==> config.mk <==
export PLATFORM = asap7
export DESIGN_NAME = uart_tx_fifo
export DESIGN_NICKNAME = d
export VERILOG_FILES = /design/src/rtl/uart_tx_fifo.sv
export SDC_FILE = /design/constraint.sdc
export NUM_CORES = 1
export LEC_CHECK = 0
export CORE_ASPECT_RATIO = 2
export CORE_MARGIN = 1.2
export CORE_UTILIZATION = 57
export CORNER = WC
export CTS_CLUSTER_SIZE = 12
export DETAILED_ROUTE_END_ITERATION = 10
export DONT_BUFFER_PORTS = 1
export GPL_ROUTABILITY_DRIVEN = 0
export PLACE_DENSITY_LB_ADDON = 0.12
export SLEW_MARGIN = 20
export SYNTH_ARGS = -nofsm -noshare
export SYNTH_HDL_FRONTEND = slang
export SYNTH_SLANG_ARGS = --single-unit
==> constraint.sdc <==
# times in ps, capacitances in fF
create_clock -name CLK -period 555 [get_ports CLK]
set_clock_uncertainty 10 [all_clocks]
set_input_delay 111 -clock CLK [delete_from_list [all_inputs] [get_ports CLK]]
set_output_delay 111 -clock CLK [all_outputs]
set_load 2 [all_outputs]
==> src/rtl/uart_tx_fifo.sv <==
// uart_tx_fifo
// UART transmitter with an internal transmit FIFO. Upstream logic queues
// words with TX_ENA/TX_DIN; the frame engine pops them and sends them as
// back-to-back frames on TX_SERIAL.
//
// Frame format: start(0), DATA_BITS data bits LSB first, optional parity
// (even/odd), then 1 or 2 stop bits(1). Each bit lasts CLKDIV+1 clocks.
// CLKDIV, PARITY_MODE and STOP2 are sampled when a word is popped and held
// for the whole frame.
//
// Ports
//   CLK          system clock, rising edge
//   RST          asynchronous active-high reset
//   CLKDIV       bit period minus one, in clocks
//   PARITY_MODE  00 none, 01 even, 10 odd, 11 none
//   STOP2        0 = one stop bit, 1 = two stop bits
//   TX_DIN       word to enqueue
//   TX_ENA       push strobe, one word per high cycle
//   TX_FULL      FIFO full
//   TX_EMPTY     FIFO empty
//   TX_COUNT     FIFO occupancy
//   TX_OVF       one-cycle pulse: push dropped because FIFO full
//   TX_BUSY      high while a frame is on the line
//   TX_DONE      one-cycle pulse at the end of every frame
//   TX_SERIAL    serial line, idle high
//
// state    | meaning
// ---------+--------------------------------------------------------
// S_IDLE   | line idle high, waiting for a queued word
// S_START  | start bit (low) for one bit period
// S_DATA   | data bits, LSB first, shift register drains one per bit
// S_PARITY | parity bit, only when the latched mode is even or odd
// S_STOP   | stop bit(s) high; pops the next word at the end if any
//
// All outputs are registered from the current state, so the line level
// trails the state register by one clock. TX_DONE is delayed one more
// clock so it lands right after the last stop-bit clock on the line.

module uart_tx_fifo #(
   parameter int DATA_BITS  = 8,
   parameter int FIFO_DEPTH = 4,
   parameter int CLKDIV_W   = 16
) (
   input  logic                               CLK,
   input  logic                               RST,
   input  logic [CLKDIV_W-1:0]                CLKDIV,
   input  logic [1:0]                         PARITY_MODE,
   input  logic                               STOP2,
   input  logic [DATA_BITS-1:0]               TX_DIN,
   input  logic                               TX_ENA,
   output logic                               TX_FULL,
   output logic                               TX_EMPTY,
   output logic [$clog2(FIFO_DEPTH+1)-1:0]    TX_COUNT,
   output logic                               TX_OVF,
   output logic                               TX_BUSY,
   output logic                               TX_DONE,
   output logic                               TX_SERIAL
);

   localparam int AW = $clog2(FIFO_DEPTH);
   localparam int CW = $clog2(FIFO_DEPTH+1);
   localparam int BW = $clog2(DATA_BITS);
   localparam logic [CW-1:0] DEPTH_C  = CW'(FIFO_DEPTH);
   localparam logic [BW-1:0] LAST_BIT = BW'(DATA_BITS-1);

   typedef enum logic [2:0] {
      S_IDLE,
      S_START,
      S_DATA,
      S_PARITY,
      S_STOP
   } state_t;

   // FIFO storage and bookkeeping
   logic [DATA_BITS-1:0] mem_q [FIFO_DEPTH];
   logic [AW-1:0]        wr_ptr_q, wr_ptr_d;
   logic [AW-1:0]        rd_ptr_q, rd_ptr_d;
   logic [CW-1:0]        count_q, count_d;
   logic                 full_q, full_d;
   logic                 empty_q, empty_d;
   logic                 ovf_q, ovf_d;
   logic                 push_ok;
   logic                 pop;
   logic [DATA_BITS-1:0] head_word;

   // frame engine
   state_t               state_q, state_d;
   logic [CLKDIV_W-1:0]  timer_q, timer_d;
   logic [BW-1:0]        bit_q, bit_d;
   logic [DATA_BITS-1:0] shift_q, shift_d;
   logic                 par_q, par_d;
   logic                 stop_sec_q, stop_sec_d;
   logic [CLKDIV_W-1:0]  div_q, div_d;
   logic [1:0]           pmode_q, pmode_d;
   logic                 stop2_q, stop2_d;
   logic                 frame_end_q, frame_end_d;
   logic                 start_frame;
   logic                 tick;
   logic                 has_par;

   // output registers
   logic                 serial_q, serial_d;
   logic                 busy_q, busy_d;
   logic                 done_q;

   assign head_word = mem_q[rd_ptr_q];
   // Full is judged on the current count, so a push while full is dropped
   // even when a pop happens on the same edge.
   assign push_ok   = TX_ENA & ~full_q;
   assign tick      = (timer_q == div_q);
   assign has_par   = (pmode_q == 2'b01) || (pmode_q == 2'b10);

   // ---------------------------------------------------------------
   // FIFO next state
   // ---------------------------------------------------------------
   always_comb begin
      wr_ptr_d = wr_ptr_q;
      rd_ptr_d = rd_ptr_q;
      count_d  = count_q;
      if (push_ok) begin
         wr_ptr_d = wr_ptr_q + 1'b1;
      end
      if (pop) begin
         rd_ptr_d = rd_ptr_q + 1'b1;
      end
      case ({push_ok, pop})
         2'b10:   count_d = count_q + 1'b1;
         2'b01:   count_d = count_q - 1'b1;
         default: count_d = count_q;
      endcase
      full_d  = (count_d == DEPTH_C);
      empty_d = (count_d == '0);
      ovf_d   = TX_ENA & full_q;
   end

   always_ff @(posedge CLK) begin
      if (push_ok) begin
         mem_q[wr_ptr_q] <= TX_DIN;
      end
   end

   // ---------------------------------------------------------------
   // Frame engine next state
   // ---------------------------------------------------------------
   always_comb begin
      state_d     = state_q;
      timer_d     = timer_q;
      bit_d       = bit_q;
      shift_d     = shift_q;
      par_d       = par_q;
      stop_sec_d  = stop_sec_q;
      div_d       = div_q;
      pmode_d     = pmode_q;
      stop2_d     = stop2_q;
      frame_end_d = 1'b0;
      start_frame = 1'b0;
      pop         = 1'b0;

      if (state_q != S_IDLE) begin
         timer_d = tick ? '0 : timer_q + 1'b1;
      end

      case (state_q)
         S_IDLE: begin
            if (!empty_q) begin
               start_frame = 1'b1;
            end
         end
         S_START: begin
            if (tick) begin
               bit_d   = '0;
               state_d = S_DATA;
            end
         end
         S_DATA: begin
            if (tick) begin
               shift_d = shift_q >> 1;
               if (bit_q == LAST_BIT) begin
                  stop_sec_d = 1'b0;
                  state_d    = has_par ? S_PARITY : S_STOP;
               end else begin
                  bit_d = bit_q + 1'b1;
               end
            end
         end
         S_PARITY: begin
            if (tick) begin
               stop_sec_d = 1'b0;
               state_d    = S_STOP;
            end
         end
         S_STOP: begin
            if (tick) begin
               if (stop2_q && !stop_sec_q) begin
                  stop_sec_d = 1'b1;
               end else begin
                  frame_end_d = 1'b1;
                  if (!empty_q) begin
                     start_frame = 1'b1;
                  end else begin
                     state_d = S_IDLE;
                  end
               end
            end
         end
         default: begin
            state_d = S_IDLE;
         end
      endcase

      // Popping a word also snapshots the line configuration, so changes on
      // the configuration inputs mid-frame only affect later frames.
      if (start_frame) begin
         pop      = 1'b1;
         state_d  = S_START;
         timer_d  = '0;
         shift_d  = head_word;
         div_d    = CLKDIV;
         pmode_d  = PARITY_MODE;
         stop2_d  = STOP2;
         par_d    = (^head_word) ^ (PARITY_MODE == 2'b10);
      end
   end

   // ---------------------------------------------------------------
   // Output next state (from the current state)
   // ---------------------------------------------------------------
   always_comb begin
      serial_d = 1'b1;
      busy_d   = (state_q != S_IDLE);
      case (state_q)
         S_IDLE:   serial_d = 1'b1;
         S_START:  serial_d = 1'b0;
         S_DATA:   serial_d = shift_q[0];
         S_PARITY: serial_d = par_q;
         S_STOP:   serial_d = 1'b1;
         default:  serial_d = 1'b1;
      endcase
   end

   // ---------------------------------------------------------------
   // Registers
   // ---------------------------------------------------------------
   always_ff @(posedge CLK or posedge RST) begin
      if (RST) begin
         wr_ptr_q    <= '0;
         rd_ptr_q    <= '0;
         count_q     <= '0;
         full_q      <= 1'b0;
         empty_q     <= 1'b1;
         ovf_q       <= 1'b0;
         state_q     <= S_IDLE;
         timer_q     <= '0;
         bit_q       <= '0;
         shift_q     <= '0;
         par_q       <= 1'b0;
         stop_sec_q  <= 1'b0;
         div_q       <= '0;
         pmode_q     <= '0;
         stop2_q     <= 1'b0;
         frame_end_q <= 1'b0;
         serial_q    <= 1'b1;
         busy_q      <= 1'b0;
         done_q      <= 1'b0;
      end else begin
         wr_ptr_q    <= wr_ptr_d;
         rd_ptr_q    <= rd_ptr_d;
         count_q     <= count_d;
         full_q      <= full_d;
         empty_q     <= empty_d;
         ovf_q       <= ovf_d;
         state_q     <= state_d;
         timer_q     <= timer_d;
         bit_q       <= bit_d;
         shift_q     <= shift_d;
         par_q       <= par_d;
         stop_sec_q  <= stop_sec_d;
         div_q       <= div_d;
         pmode_q     <= pmode_d;
         stop2_q     <= stop2_d;
         frame_end_q <= frame_end_d;
         serial_q    <= serial_d;
         busy_q      <= busy_d;
         done_q      <= frame_end_q;
      end
   end

   assign TX_FULL   = full_q;
   assign TX_EMPTY  = empty_q;
   assign TX_COUNT  = count_q;
   assign TX_OVF    = ovf_q;
   assign TX_BUSY   = busy_q;
   assign TX_DONE   = done_q;
   assign TX_SERIAL = serial_q;

endmodule
# Yosys cells after proc, flatten, opt, wreduce, memory -nomap -nowiden

Memory sizes are Yosys's and may differ from the RTL's.
Cells that the tools add are included.

Register bits: 65
Bits in writable memories: 32
Bits of input ports: 30
Output and inout bits: 9
Memories: 1

Memories:

| memory | words | width | read ports | clocked after Yosys merged registers in | wr ports | RTL line | text |
|---|---|---|---|---|---|---|---|
| mem_q  | 4     | 8     | 1          | 0                                       | 1        | 75       | `logic [DATA_BITS-1:0] mem_q [FIFO_DEPTH];` |

Add/subtract/negate cells: 6
Eq/ne operators: 27
Mux-type cells: 38
Bitwise gates (word level): 4
Reduce and logical (&&, ||, !) cells: 16

Operators with widths:

| operator                                                               | number |
|---|---|
| 16-bit two-way mux                                                     | 3 |
| 3-bit two-way mux                                                      | 12 |
| 8-bit two-way mux                                                      | 3 |
| 3-bit inequality test (second input constant)                          | 7 |
| 16-bit by 1-bit adder with 16-bit output (second input constant)       | 1 |
| 16-bit equality test                                                   | 1 |
| 2-bit inequality test (second input constant)                          | 8 |
| 3-bit case mux with 5 select lines                                     | 1 |
| 1-bit two-way mux                                                      | 14 |
| 3-bit case mux with 2 select lines                                     | 2 |
| 3-bit equality test (second input constant)                            | 3 |
| 8-bit AND reduction                                                    | 1 |
| 2-bit nonzero test                                                     | 4 |
| 8-bit XOR reduction                                                    | 1 |
| 3-bit by 1-bit adder with 3-bit output (second input constant)         | 2 |
| 2-bit equality test (second input constant)                            | 3 |
| 3-bit by 2-bit equality test with 1-bit output (second input constant) | 2 |
| 3-bit logical NOT                                                      | 2 |
| 1-bit case mux with 3 select lines                                     | 2 |
| 6-bit AND reduction                                                    | 1 |
| 3-bit nonzero test                                                     | 2 |
| 2-bit by 1-bit adder with 2-bit output (second input constant)         | 2 |
| 2-bit by 1-bit equality test with 1-bit output (second input constant) | 2 |
| 4-bit AND reduction                                                    | 1 |
| other kinds (10)                                                       | 11 |

# Logic depth before layout (Yosys ltp)

Gate-level depths: netlist of the first run.

Depth in word-level cells: 9
Gate-level depth with buffers: 9
Gate-level depth less buffers: 7

# Least setup slack after synthesis of the first run

No wires, ideal clock.

Path kind: flip-flop to flip-flop
Start point: reg state_q[1]
End point: reg timer_q[15]
Setup time: 33.3 ps
Arrival time: 538.2 ps
Required time: 511.7 ps
Path slack: -26.5 ps
Stages on the path, launching flop included: 8
Buffers on the path: 0
Period minus slack after synthesis: 581.5 ps
Path through: DFFASRHQNx1 NAND3x2 OAI21x1 OR5x1 OR3x1 OR5x1 XOR2x2 AND2x4

Elaborated cells on any way between the ends: 6
Classes of those cells: 1 x eq/ne; 2 x mux; 3 x reduce/logical

RTL lines:

| item                         | RTL line | text |
|---|---|---|
| from (decl)                  | 87       | `state_t state_q, state_d;` |
| from (signal assigned)       | 272      | `state_q <= state_d;` |
| 3-bit nonzero test           | n/a      |  |
| net busy_d                   | 103      | `logic busy_q, busy_d;` |
| 2-bit nonzero test (no line) | n/a      |  |
| to (signal assigned)         | 273      | `timer_q <= timer_d;` |
| to (decl)                    | 88       | `logic [CLKDIV_W-1:0] timer_q, timer_d;` |

The timed path passes the listed nets, and every way through them passes these cells.
A chain may end at the register's enable or synchronous reset.

# Worst setup path after layout of the first run

Start point: reg timer_q[4]
End point: reg div_q[9]

Longest elaborated chain between the ends: 3

Ends and longest elaborated chain:

| item                               | RTL line | text |
|---|---|---|
| 16-bit equality test               | 110      | `assign tick = (timer_q == div_q);` |
| 1-bit two-way mux                  | 193      | `if (tick) begin` |
| 1-bit case mux with 2 select lines | 163      | `case (state_q)` |
| to (signal assigned)               | 278      | `div_q <= div_d;` |
| to (decl)                          | 93       | `logic [CLKDIV_W-1:0] div_q, div_d;` |

Every way passes these cells.

==> impl_metrics.py, run 1 <==
metrics = {
    "final_layout": {
        "diode_insertion_count_for_antenna_repair": 0,
        "nFillCells": 654,
        "final-instance-count-excl-fill": 711,
        "layout.nets": 618,
        "post_route_cells_drive_above_1_share": 0.307,
        "layout.area.seq_um2": 34.0,
        "area_growth_pct": 13.8,
        "multi_input_gate_area_in_the_final_layout_um2": 38.1,
    },
    "routing": {
        "drt-initial-drc-count": 87,
        "detail_route.wirelength.m2_um": 402,
        "dr_total_vias": 4633,
        "postRouteAntennaNets": 0,
        "drt-wirelength-per-cell_um": 1.91,
        "routed_wire_length_on_m3_um": 840,
        "wl_m4_um": 60,
        "avgViaCountPerCell": 6.52,
        "first_pass_iters": 2,
        "post-route-drc-count": 0,
        "routed_wl_mm": 1.36,
    },
    "global_routing": {
        "vias_in_the_first_global_route": 4440,
        "total_grt_overflow": 0,
        "grt_start_max_net_pins": 36,
        "global_route_wire_length_before_repair_mm": 2.14,
        "groute.usage.overall": 0.0863,
    },
    "setup_path": {
        "rrSetupSlack_ps": 14,
        "regToRegStartpoint": "timer_q[4]",
        "regToRegEndpoint": "div_q[9]",
        "crit_arrival_ps": 600,
        "peak_fanout_along_the_critical_path": 20,
        "ff2ff_path_depth": 8,
        "critical_path_required_ps": 613,
        "setup.worst_path.class": "reg -> reg",
        "critical_path.startpoint_type": "flip-flop",
        "crit_end_category": "flip-flop",
    },
    "die": {
        "floorplan.initialDensity": 0.587,
        "floorplan.rows": 59,
        "fp.dieW_um": 10.5,
        "core_region_area_um2": 128,
        "fp.dieArea_um2": 196,
        "top_level_ports": 39,
        "dieHeight_um": 18.6,
    },
    "placed_design": {
        "portbufs": 0,
        "preCtsSetupSlack_ps": 15.3,
        "total_half_perimeter_wirelength_after_legalization_and_detailed_placement_mm": 1.07,
        "placed_instances": 680,
    },
    "yosys": {
        "synth_area_um2": 75.2,
        "synth_warnings": 1,
        "syn_inst": 493,
        "post_synth_num_cell_types": 36,
        "yosys_reg_bits": 97,
        "yosys.cell_count.top_type": "DFFASRHQNx1_ASAP7_75t_R",
        "synth_flop_cell": "DFFASRHQNx1_ASAP7_75t_R",
        "ys_top_cells_by_area": "DFFASRHQNx1_ASAP7_75t_R, DFFHQNx1_ASAP7_75t_R, AO21x1_ASAP7_75t_R",
        "ys_seq_area_frac": 0.452,
        "netlist.top_cell.by_area": "DFFASRHQNx1_ASAP7_75t_R",
        "synth_top_area_frac": 0.328,
        "avgSynthCellArea_um2": 0.153,
        "ys_async_rst_share": 0.670,
        "yosys-top-cells-count": "DFFASRHQNx1_ASAP7_75t_R, AO21x1_ASAP7_75t_R, NOR2x1_ASAP7_75t_R, NAND2x1_ASAP7_75t_R, DFFHQNx1_ASAP7_75t_R",
    },
    "sta": {
        "setup-violations-final": 0,
        "fmaxAchievable_mhz": 1850,
        "hold_viol_final": 0,
        "unrepaired_setup_endpoints_after_global_routing": "true",
        "worst_slew_pin_slew_ps": 234,
        "fin_ws_ps": 13.7,
        "finalCriticalPeriod_ps": 541,
        "final_min_period_over_clock_period": 0.975,
        "slew-limit-headroom": 0.269,
        "setup_tns_ps": 0,
        "timing_max_transition_violations_final": 0,
    },
    "clock_tree": {
        "tritoncts": "done",
        "clockRootBuffer": "BUFx4_ASAP7_75t_R",
        "numCtsBuffers": 9,
        "clkTransAtPathRegs_ps": 44,
        "h-tree-depth": 3,
        "cts_num_sinks": 97,
        "clkLatencyLatePin_ps": 97,
        "clockBufferDepth": 2,
    },
    "run": {
        "max_cap_viol_count": 0,
    },
    "status": {
        "status": "finished clean",
    },
    "power_and_ir_drop": {
        "max-vdd-ir-drop_mv": 2.84,
        "cellPowerDensity_nw_per_um2": 10500,
        "p_leak_nw": 805,
    },
    "worst_hold_path": {
        "hp-class": "in -> async",
    },
}
[layout by cell type, fill, tap and decap left out, types with 24 or more instances in the layout]
master                   Yosys  final
DFFASRHQNx1_ASAP7_75t_R     65     65
AO21x1_ASAP7_75t_R          48     48
AND2x2_ASAP7_75t_R          25     24
BUFx2_ASAP7_75t_R           20     34
DFFHQNx1_ASAP7_75t_R        32     32
AND3x1_ASAP7_75t_R          27     27
NOR2x1_ASAP7_75t_R          43     43
NAND2x1_ASAP7_75t_R         42     42
INVx1_ASAP7_75t_R           31     30
OA21x2_ASAP7_75t_R          27     27
XNOR2x2_ASAP7_75t_R         26     26
TIEHIx1_ASAP7_75t_R          1     65
[logic make-up (layout without fill, tap and decap cells)]
| group | Yosys count | count (layout) | share of synthesized area |
|---|---|---|---|
| other cells | 1 | 65 | 0.000581 |
| simple gates | 163 | 163 | 0.199 |
| buf+inv | 54 | 90 | 0.0417 |
| compound gates | 143 | 143 | 0.233 |
| xor+xnor | 35 | 35 | 0.0746 |
| flops | 97 | 97 | 0.452 |
[how the worst max path moves through the flow]
stage	start	to	slack, ps	cells after the start
2_1_floorplan	state_q[1]	timer_q[15]	-22	7
3_3_place_gp	timer_q[0]	state_q[2]	23	8
3_5_place_dp	timer_q[0]	div_q[14]	15	8
4_1_cts	timer_q[0]	div_q[9]	5	8
5_1_grt	timer_q[4]	div_q[9]	1	8
6_report	timer_q[4]	div_q[9]	14	8
[power by group]
part / switching, W / internal (W)
registers: 0.0000561 / 0.000263
logic: 0.000222 / 0.000240
clock network: 0.0000536 / 0.0000644
[worst max-delay path, stage by stage, from the launching register on]
cell and delay (ps):
DFFASRHQNx1_ASAP7_75t_R 117, XNOR2x2_ASAP7_75t_R 53, AND4x1_ASAP7_75t_R 46, AND5x1_ASAP7_75t_R 66, AO31x2_ASAP7_75t_R 48, NAND2x1_ASAP7_75t_R 41, BUFx4f_ASAP7_75t_R 64, NAND2x1_ASAP7_75t_R 27
OA21x2_ASAP7_75t_R 35
[per-layer routing]
layer  up-vias  share of wire  track usage
M1        1811              -            -
M2        2612           0.30        0.143
M3         164           0.62        0.219
M4          46          0.044       0.0191
M5           0          0.039       0.0313
M6           0              0            0
M7           -              0            0
[registers in the layout, indices dropped and copies added (netlist names), 2 cells and up]
name / count
div_q: 16
state_q: 3
bit_q: 3
rd_ptr_q: 2
TX_COUNT: 3
shift_q: 8
wr_ptr_q: 2
timer_q: 16
mem_q: 32
pmode_q: 2
[final cells by class]
| type | instances | area share |
|---|---|---|
| Inverter | 31 | 0.0162 |
| Clock inverter | 1 | 0.00119 |
| Tap cell | 118 | 0.0402 |
| Tie cell | 65 | 0.0332 |
| Multi-Input combinational cell | 341 | 0.446 |
| Clock buffer | 15 | 0.0269 |
| Timing Repair Buffer | 43 | 0.0400 |
| Sequential cell | 97 | 0.397 |
[what timing repair did]
item,in CTS,in global routing
setup buffers,0,1
hold buffers,1,11
endpoints found under the hold margin,1,15
setup endpoints to repair,0,10
resized for setup,0,2
[metrics by stage]
step	hold WS (ps)	utilization	power [W]	cell area [um^2]
after global routing	0.169	0.668	0.000932	85.6
after floorplan	57.2	-	0.000731	78.0
final	3.94	0.668	0.000899	85.6
after detailed placement	60.4	0.639	0.000781	81.9
after global placement	58.3	0.639	0.000775	81.9
after CTS	3.35	0.659	0.000897	84.4
Note: power is estimated with default switching activity, not from simulation.
==> run 2, diff against run 1 <==
Settings changed: CELL_PAD_IN_SITES_DETAIL_PLACEMENT set to 0, CELL_PAD_IN_SITES_GLOBAL_PLACEMENT set to 1, CORE_UTILIZATION 57 to 47.
==> run 2 against run 1 <==
Sequential power hardly changed. Sequential share of layout area is 0.19 points lower. Register-to-register slack worse by 3 ps. Setup slack worse by 2.7 ps. Critical path depth stayed put. Global-route usage is 0.76 points lower. Combinational power is 0.9% higher. Die area is 17% higher. Count of clock-buffer cells in the layout is 3 lower. Critical endpoint is now state_q[2].
==> impl_metrics.py, run 2 (synthesis results as in run 1) <==
metrics = {
    "sta": {
        "setup_tns_ps": 0,
        "unrepaired_setup_endpoints_after_global_routing": "true",
        "finalCriticalPeriod_ps": 544,
        "hold_viol_final": 0,
        "worst_slew_pin_slew_ps": 234,
        "timing_max_transition_violations_final": 0,
        "slew-limit-headroom": 0.268,
        "final_min_period_over_clock_period": 0.980,
        "setup-violations-final": 0,
        "fmaxAchievable_mhz": 1840,
    },
    "worst_hold_path": {
        "hold_path_startpoint": "CLKDIV[5]",
        "hp-class": "in -> reg",
    },
    "clock_tree": {
        "tritoncts": "done",
        "clkTransAtPathRegs_ps": 40,
        "h-tree-depth": 3,
        "clockRootBuffer": "BUFx4_ASAP7_75t_R",
        "cts_num_sinks": 97,
        "numCtsBuffers": 9,
        "clockBufferDepth": 2,
        "clkLatencyLatePin_ps": 97,
    },
    "die": {
        "dieHeight_um": 20.3,
        "top_level_ports": 39,
        "floorplan.initialDensity": 0.484,
        "fp.dieArea_um2": 230,
        "floorplan.rows": 65,
        "core_region_area_um2": 155,
        "fp.dieW_um": 11.3,
    },
    "routing": {
        "wl_m4_um": 40,
        "drt-initial-drc-count": 100,
        "post-route-drc-count": 0,
        "first_pass_iters": 4,
        "dr_total_vias": 4657,
        "avgViaCountPerCell": 6.30,
        "detail_route.wirelength.m2_um": 438,
        "postRouteAntennaNets": 0,
        "routed_wl_mm": 1.43,
        "routed_wire_length_on_m3_um": 899,
        "drt-wirelength-per-cell_um": 1.93,
    },
    "placed_design": {
        "portbufs": 0,
        "total_half_perimeter_wirelength_after_legalization_and_detailed_placement_mm": 1.13,
    },
    "final_layout": {
        "largest_reg_flops": 32,
        "largest-register": "mem_q",
        "layout_common_cells": "DFFASRHQNx1_ASAP7_75t_R, TIEHIx1_ASAP7_75t_R, BUFx2_ASAP7_75t_R",
        "final_core_utilization": 0.553,
        "area_growth_pct": 14.3,
        "top_regs": "mem_q x32, div_q x16, timer_q x16",
        "diode_insertion_count_for_antenna_repair": 0,
        "post_route_cells_drive_above_1_share": 0.323,
        "layout.nets": 634,
    },
    "run": {
        "max_cap_viol_count": 0,
    },
    "power_and_ir_drop": {
        "max-vdd-ir-drop_mv": 2.14,
        "p_leak_nw": 792,
        "power.share.switching": 0.381,
        "power_frac_clock": 0.094,
        "cellPowerDensity_nw_per_um2": 10100,
        "share_seq_of_total_power": 0.369,
        "internal_power_w": 0.000536,
        "net-switching-power_w": 0.000330,
        "combPwrFrac": 0.537,
    },
    "setup_path": {
        "slowest_stage": "DFFASRHQNx1_ASAP7_75t_R",
        "worst_path_dominant_cell_family": "simple AND/OR/NAND/NOR gates",
        "critical_path.cell_chain": "XNOR2x2 > AND4x1 > AND5x1 > AO31x2 > NAND2x1 > BUFx6f > AO221x1 > OAI21x1",
        "crit_arrival_ps": 600,
        "critical_path.startpoint_type": "flip-flop",
        "peak_fanout_along_the_critical_path": 28,
        "worst-path-buf-inv": 1,
        "timing.critical_path.slowest_cell_delay_ps": 115,
        "setup.worst_path.class": "reg -> reg",
        "regToRegStartpoint": "timer_q[1]",
        "crit_end_category": "flip-flop",
        "critical_path_required_ps": 611,
        "timing.critical_path.from": "timer_q[1]",
    },
    "global_routing": {
        "total_grt_overflow": 0,
        "grt_start_max_net_pins": 39,
        "global_route_wire_length_before_repair_mm": 2.25,
        "vias_in_the_first_global_route": 4526,
        "groute.usage.overall": 0.0787,
    },
    "status": {
        "status": "finished clean",
    },
}
-- run 2: cell types whose count changed in the layout (fill, tap and decap cells not counted), moves of 2 or more --
| cell | delta |
|---|---|
| BUFx3_ASAP7_75t_R | -5 |
| BUFx2_ASAP7_75t_R | +23 |
| BUFx4f_ASAP7_75t_R | -4 |
| BUFx24_ASAP7_75t_R | -2 |
| INVx3_ASAP7_75t_R | +3 |
-- run 2: repair_timing --
action / in CTS / in global routing
endpoints found under the setup margin: 0 / 2
hold buffers: 1 / 22
gates resized for setup: 0 / 0
hold endpoints to repair: 1 / 46
setup buffers: 0 / 6
-- run 2: path summary, 6_finish.rpt --
kind                                   end  slack, ps  depth (start not counted)
max in group asynchronous        div_q[10]        371                          2
worst min register to register     TX_DONE         58                          1
min in group asynchronous         div_q[1]         10                          1
worst max register to register  state_q[2]         11                          8
worst max-delay path            state_q[2]         11                          8
worst min-delay path              div_q[5]          9                          1
-- run 2: cell type report --
class                      instances  area, um^2
sequential                        97        34.0
tie                               65        2.84
clock buffer                      12        1.18
clock inverter                     4       0.262
fill                             803        69.4
inverter                          31        1.39
tap                              130        3.79
timing repair buffer              59        4.51
multi-input combinational        341        38.1
-- run 2: metrics by stage --
stage / power [W] / setup WS (ps) / cell area (um^2) / std cells / hold WS (ps)
after floorplan: 0.000731 / -22.4 / 78.0 / 557 / 57.2
after detailed placement: 0.000785 / 19.0 / 82.5 / 694 / 59.3
final: 0.000867 / 11.0 / 86.0 / 739 / 8.89
after global routing: 0.000903 / -0.536 / 86.0 / 739 / 0.0907
after CTS: 0.000865 / 12.6 / 84.0 / 711 / 2.16
after global placement: 0.000780 / 26.7 / 82.5 / 694 / 57.4
-- run 2: power by group through the flow --
stage | combinational (W) | sequential [W] | clock (W)
after floorplan | 0.000409 | 0.000321 | 0
after global placement | 0.000454 | 0.000326 | 0
after detailed placement | 0.000458 | 0.000327 | 0
after CTS | 0.000461 | 0.000322 | 0.0000829
after global routing | 0.000491 | 0.000325 | 0.0000881
final | 0.000466 | 0.000320 | 0.0000813
-- run 2: layer usage --
metal,vias up,global-route usage
M1,1843,-
M2,2665,0.125
M3,112,0.201
M4,35,0.0178
M5,2,0.0291
M6,0,0
M7,-,0
==> run 3, diff against run 2 <==
--- a/config.mk
+++ b/config.mk
@@ -6,4 +6,5 @@
 export NUM_CORES = 1
 export LEC_CHECK = 0
+export ABC_AREA = 0
 export CELL_PAD_IN_SITES_DETAIL_PLACEMENT = 0
 export CELL_PAD_IN_SITES_GLOBAL_PLACEMENT = 1
==> constraint.sdc (replaced) <==
# times in ps, capacitances in fF
create_clock -name CLK -period 555 [get_ports CLK]
set_clock_uncertainty 10 [all_clocks]
set_input_delay 27.75 -clock CLK [delete_from_list [all_inputs] [get_ports CLK]]
set_output_delay 27.75 -clock CLK [all_outputs]
set_load 2 [all_outputs]
==> run 3 against run 2 <==
Fmax is 0.64% lower. Flip-flop and latch count stayed put. Critical path depth is 1 lower. Die area stayed put. Register-to-register slack worse by 4 ps.
==> impl_metrics.py, run 3 (synthesis results as in run 1) <==
metrics = {
    "clock_tree": {
        "clkTransAtPathRegs_ps": 42,
        "tritoncts": "done",
        "h-tree-depth": 3,
        "cts_num_sinks": 97,
        "numCtsBuffers": 9,
        "clkLatencyLatePin_ps": 99,
        "clockBufferDepth": 2,
        "clockRootBuffer": "BUFx4_ASAP7_75t_R",
    },
    "placed_design": {
        "preCtsSetupSlack_ps": 5.07,
        "total_half_perimeter_wirelength_after_legalization_and_detailed_placement_mm": 1.12,
        "portbufs": 0,
        "placed_instances": 695,
        "placed_cell_area_um2": 82.4,
    },
    "sta": {
        "setup-violations-final": 0,
        "worst_slew_pin_slew_ps": 234,
        "fmaxAchievable_mhz": 1830,
        "unrepaired_setup_endpoints_after_global_routing": "true",
        "hold_viol_final": 0,
        "finalCriticalPeriod_ps": 548,
        "slew-limit-headroom": 0.267,
        "setup_tns_ps": 0,
        "timing_max_transition_violations_final": 0,
        "final_min_period_over_clock_period": 0.987,
        "whs_ps": 4.26,
        "fin_ws_ps": 7.45,
    },
    "die": {
        "top_level_ports": 39,
        "dieHeight_um": 20.3,
        "core_region_area_um2": 155,
        "floorplan.initialDensity": 0.484,
        "fp.dieArea_um2": 230,
        "fp.dieW_um": 11.3,
        "floorplan.rows": 65,
    },
    "setup_path": {
        "crit_end_category": "flip-flop",
        "critical_path.cell_chain": "XNOR2x2 > AND4x1 > AND5x1 > AO31x2 > AND2x2 > XNOR2x2 > XNOR2x2",
        "timing.critical_path.slowest_cell_delay_ps": 115,
        "crit_arrival_ps": 606,
        "peak_fanout_along_the_critical_path": 8,
        "setup.worst_path.class": "reg -> reg",
        "cp_dominant_cell_by_count": "XNOR2x2_ASAP7_75t_R",
        "critical_path_required_ps": 614,
        "slowest_stage": "DFFASRHQNx1_ASAP7_75t_R",
        "critical_path.startpoint_type": "flip-flop",
    },
    "routing": {
        "drt-initial-drc-count": 100,
        "avgViaCountPerCell": 6.06,
        "drt-wirelength-per-cell_um": 1.78,
        "post-route-drc-count": 0,
        "first_pass_iters": 4,
        "postRouteAntennaNets": 0,
        "dr_total_vias": 5072,
        "routed_wl_mm": 1.49,
    },
    "final_layout": {
        "layout.cells.most_common": "BUFx2_ASAP7_75t_R",
        "layout.nets": 732,
        "top_regs": "mem_q x32, div_q x16, timer_q x16",
        "layout.cell_area.non_filler_um2": 94.4,
        "area_growth_pct": 25.4,
        "post_route_cells_drive_above_1_share": 0.419,
        "layout_common_cells": "BUFx2_ASAP7_75t_R, DFFASRHQNx1_ASAP7_75t_R, TIEHIx1_ASAP7_75t_R",
        "final-instance-count-excl-fill": 837,
        "largest_reg_flops": 32,
        "largest-register": "mem_q",
        "nFillCells": 785,
        "diode_insertion_count_for_antenna_repair": 0,
    },
    "global_routing": {
        "grt_start_max_net_pins": 31,
        "vias_in_the_first_global_route": 5097,
        "global_route_wire_length_before_repair_mm": 2.37,
        "groute.usage.overall": 0.0817,
        "total_grt_overflow": 0,
    },
    "power_and_ir_drop": {
        "max-vdd-ir-drop_mv": 2.55,
        "cellPowerDensity_nw_per_um2": 9870,
        "p_leak_nw": 915,
    },
    "status": {
        "status": "finished clean",
    },
    "worst_hold_path": {
        "hp-class": "in -> reg",
    },
    "run": {
        "max_cap_viol_count": 0,
    },
}
-- run 3: changes by cell type in the layout (fill, tap and decap cells not counted) --
cell and delta:
BUFx2_ASAP7_75t_R +96, BUFx24_ASAP7_75t_R +3, BUFx3_ASAP7_75t_R +2, AND2x2_ASAP7_75t_R -1, AND2x4_ASAP7_75t_R +1, BUFx4f_ASAP7_75t_R -1, BUFx5_ASAP7_75t_R -1, BUFx6f_ASAP7_75t_R -1
BUFx8_ASAP7_75t_R +1, INVx1_ASAP7_75t_R -1, INVx3_ASAP7_75t_R -1, INVx6_ASAP7_75t_R +1
-- run 3: worst max-delay path, delay by kind of cell (launching register included) --
family | cells | cell delay (ps)
AOI/OAI and AO/OA | 1 | 46
xor gates and xnor gates | 3 | 171
DFF | 1 | 115
and+or+nand+nor | 3 | 175
-- run 3: worst paths after layout --
check | startpoint | endpoint | slack (ps) | cells past startpoint
hold reg to reg | frame_end_q | TX_DONE | 57 | 1
setup reg to reg | timer_q[6] | TX_COUNT[0] | 7 | 7
setup / recovery | timer_q[6] | TX_COUNT[0] | 7 | 7
min in group asynchronous | RST | stop2_q | 13 | 5
max in group asynchronous | RST | TX_SERIAL | 373 | 5
hold / removal | TX_DIN[3] | mem_q[0][3] | 4 | 4
-- run 3: area by class of cell --
type | count | area [um^2] | share of cell area
Sequential cell | 97 | 34.0 | 0.360
Tie cell | 65 | 2.84 | 0.0301
Clock buffer | 13 | 2.41 | 0.0255
Tap cell | 130 | 3.79 | 0.0402
Inverter | 31 | 1.39 | 0.0147
Timing Repair Buffer | 157 | 11.6 | 0.123
Multi-Input combinational cell | 341 | 38.1 | 0.404
Clock inverter | 3 | 0.262 | 0.00278
-- run 3: layer usage --
metal  vias up  global-route usage  routed length [um]
M7           -                   0                   0
M6           0                   0                   0
M5           0              0.0283                  50
M4          40              0.0151                  51
M3         117               0.214                 941
M2        2876               0.127                 448
M1        2039                   -                   -
-- run 3: repair_timing --
action                     in CTS  in global routing
hold endpoints to repair       85                 11
resized for setup               0                  3
setup buffers                   1                  1
cloned                          0                  0
setup endpoints to repair       1                 12
hold buffers                  116                  8
-- run 3: where the power goes --
part           internal, W  total, W  switching, W
registers         0.000263  0.000320     0.0000570
logic             0.000256  0.000482      0.000226
clock network    0.0000723  0.000129     0.0000563
total             0.000591  0.000931      0.000339
-- run 3: per-stage QoR --
stage | total power [W] | util
floorplan | 0.000731 | -
global placement | 0.000779 | 0.530
detailed placement | 0.000784 | 0.530
CTS | 0.000932 | 0.602
global route | 0.000965 | 0.607
finish | 0.000931 | 0.607
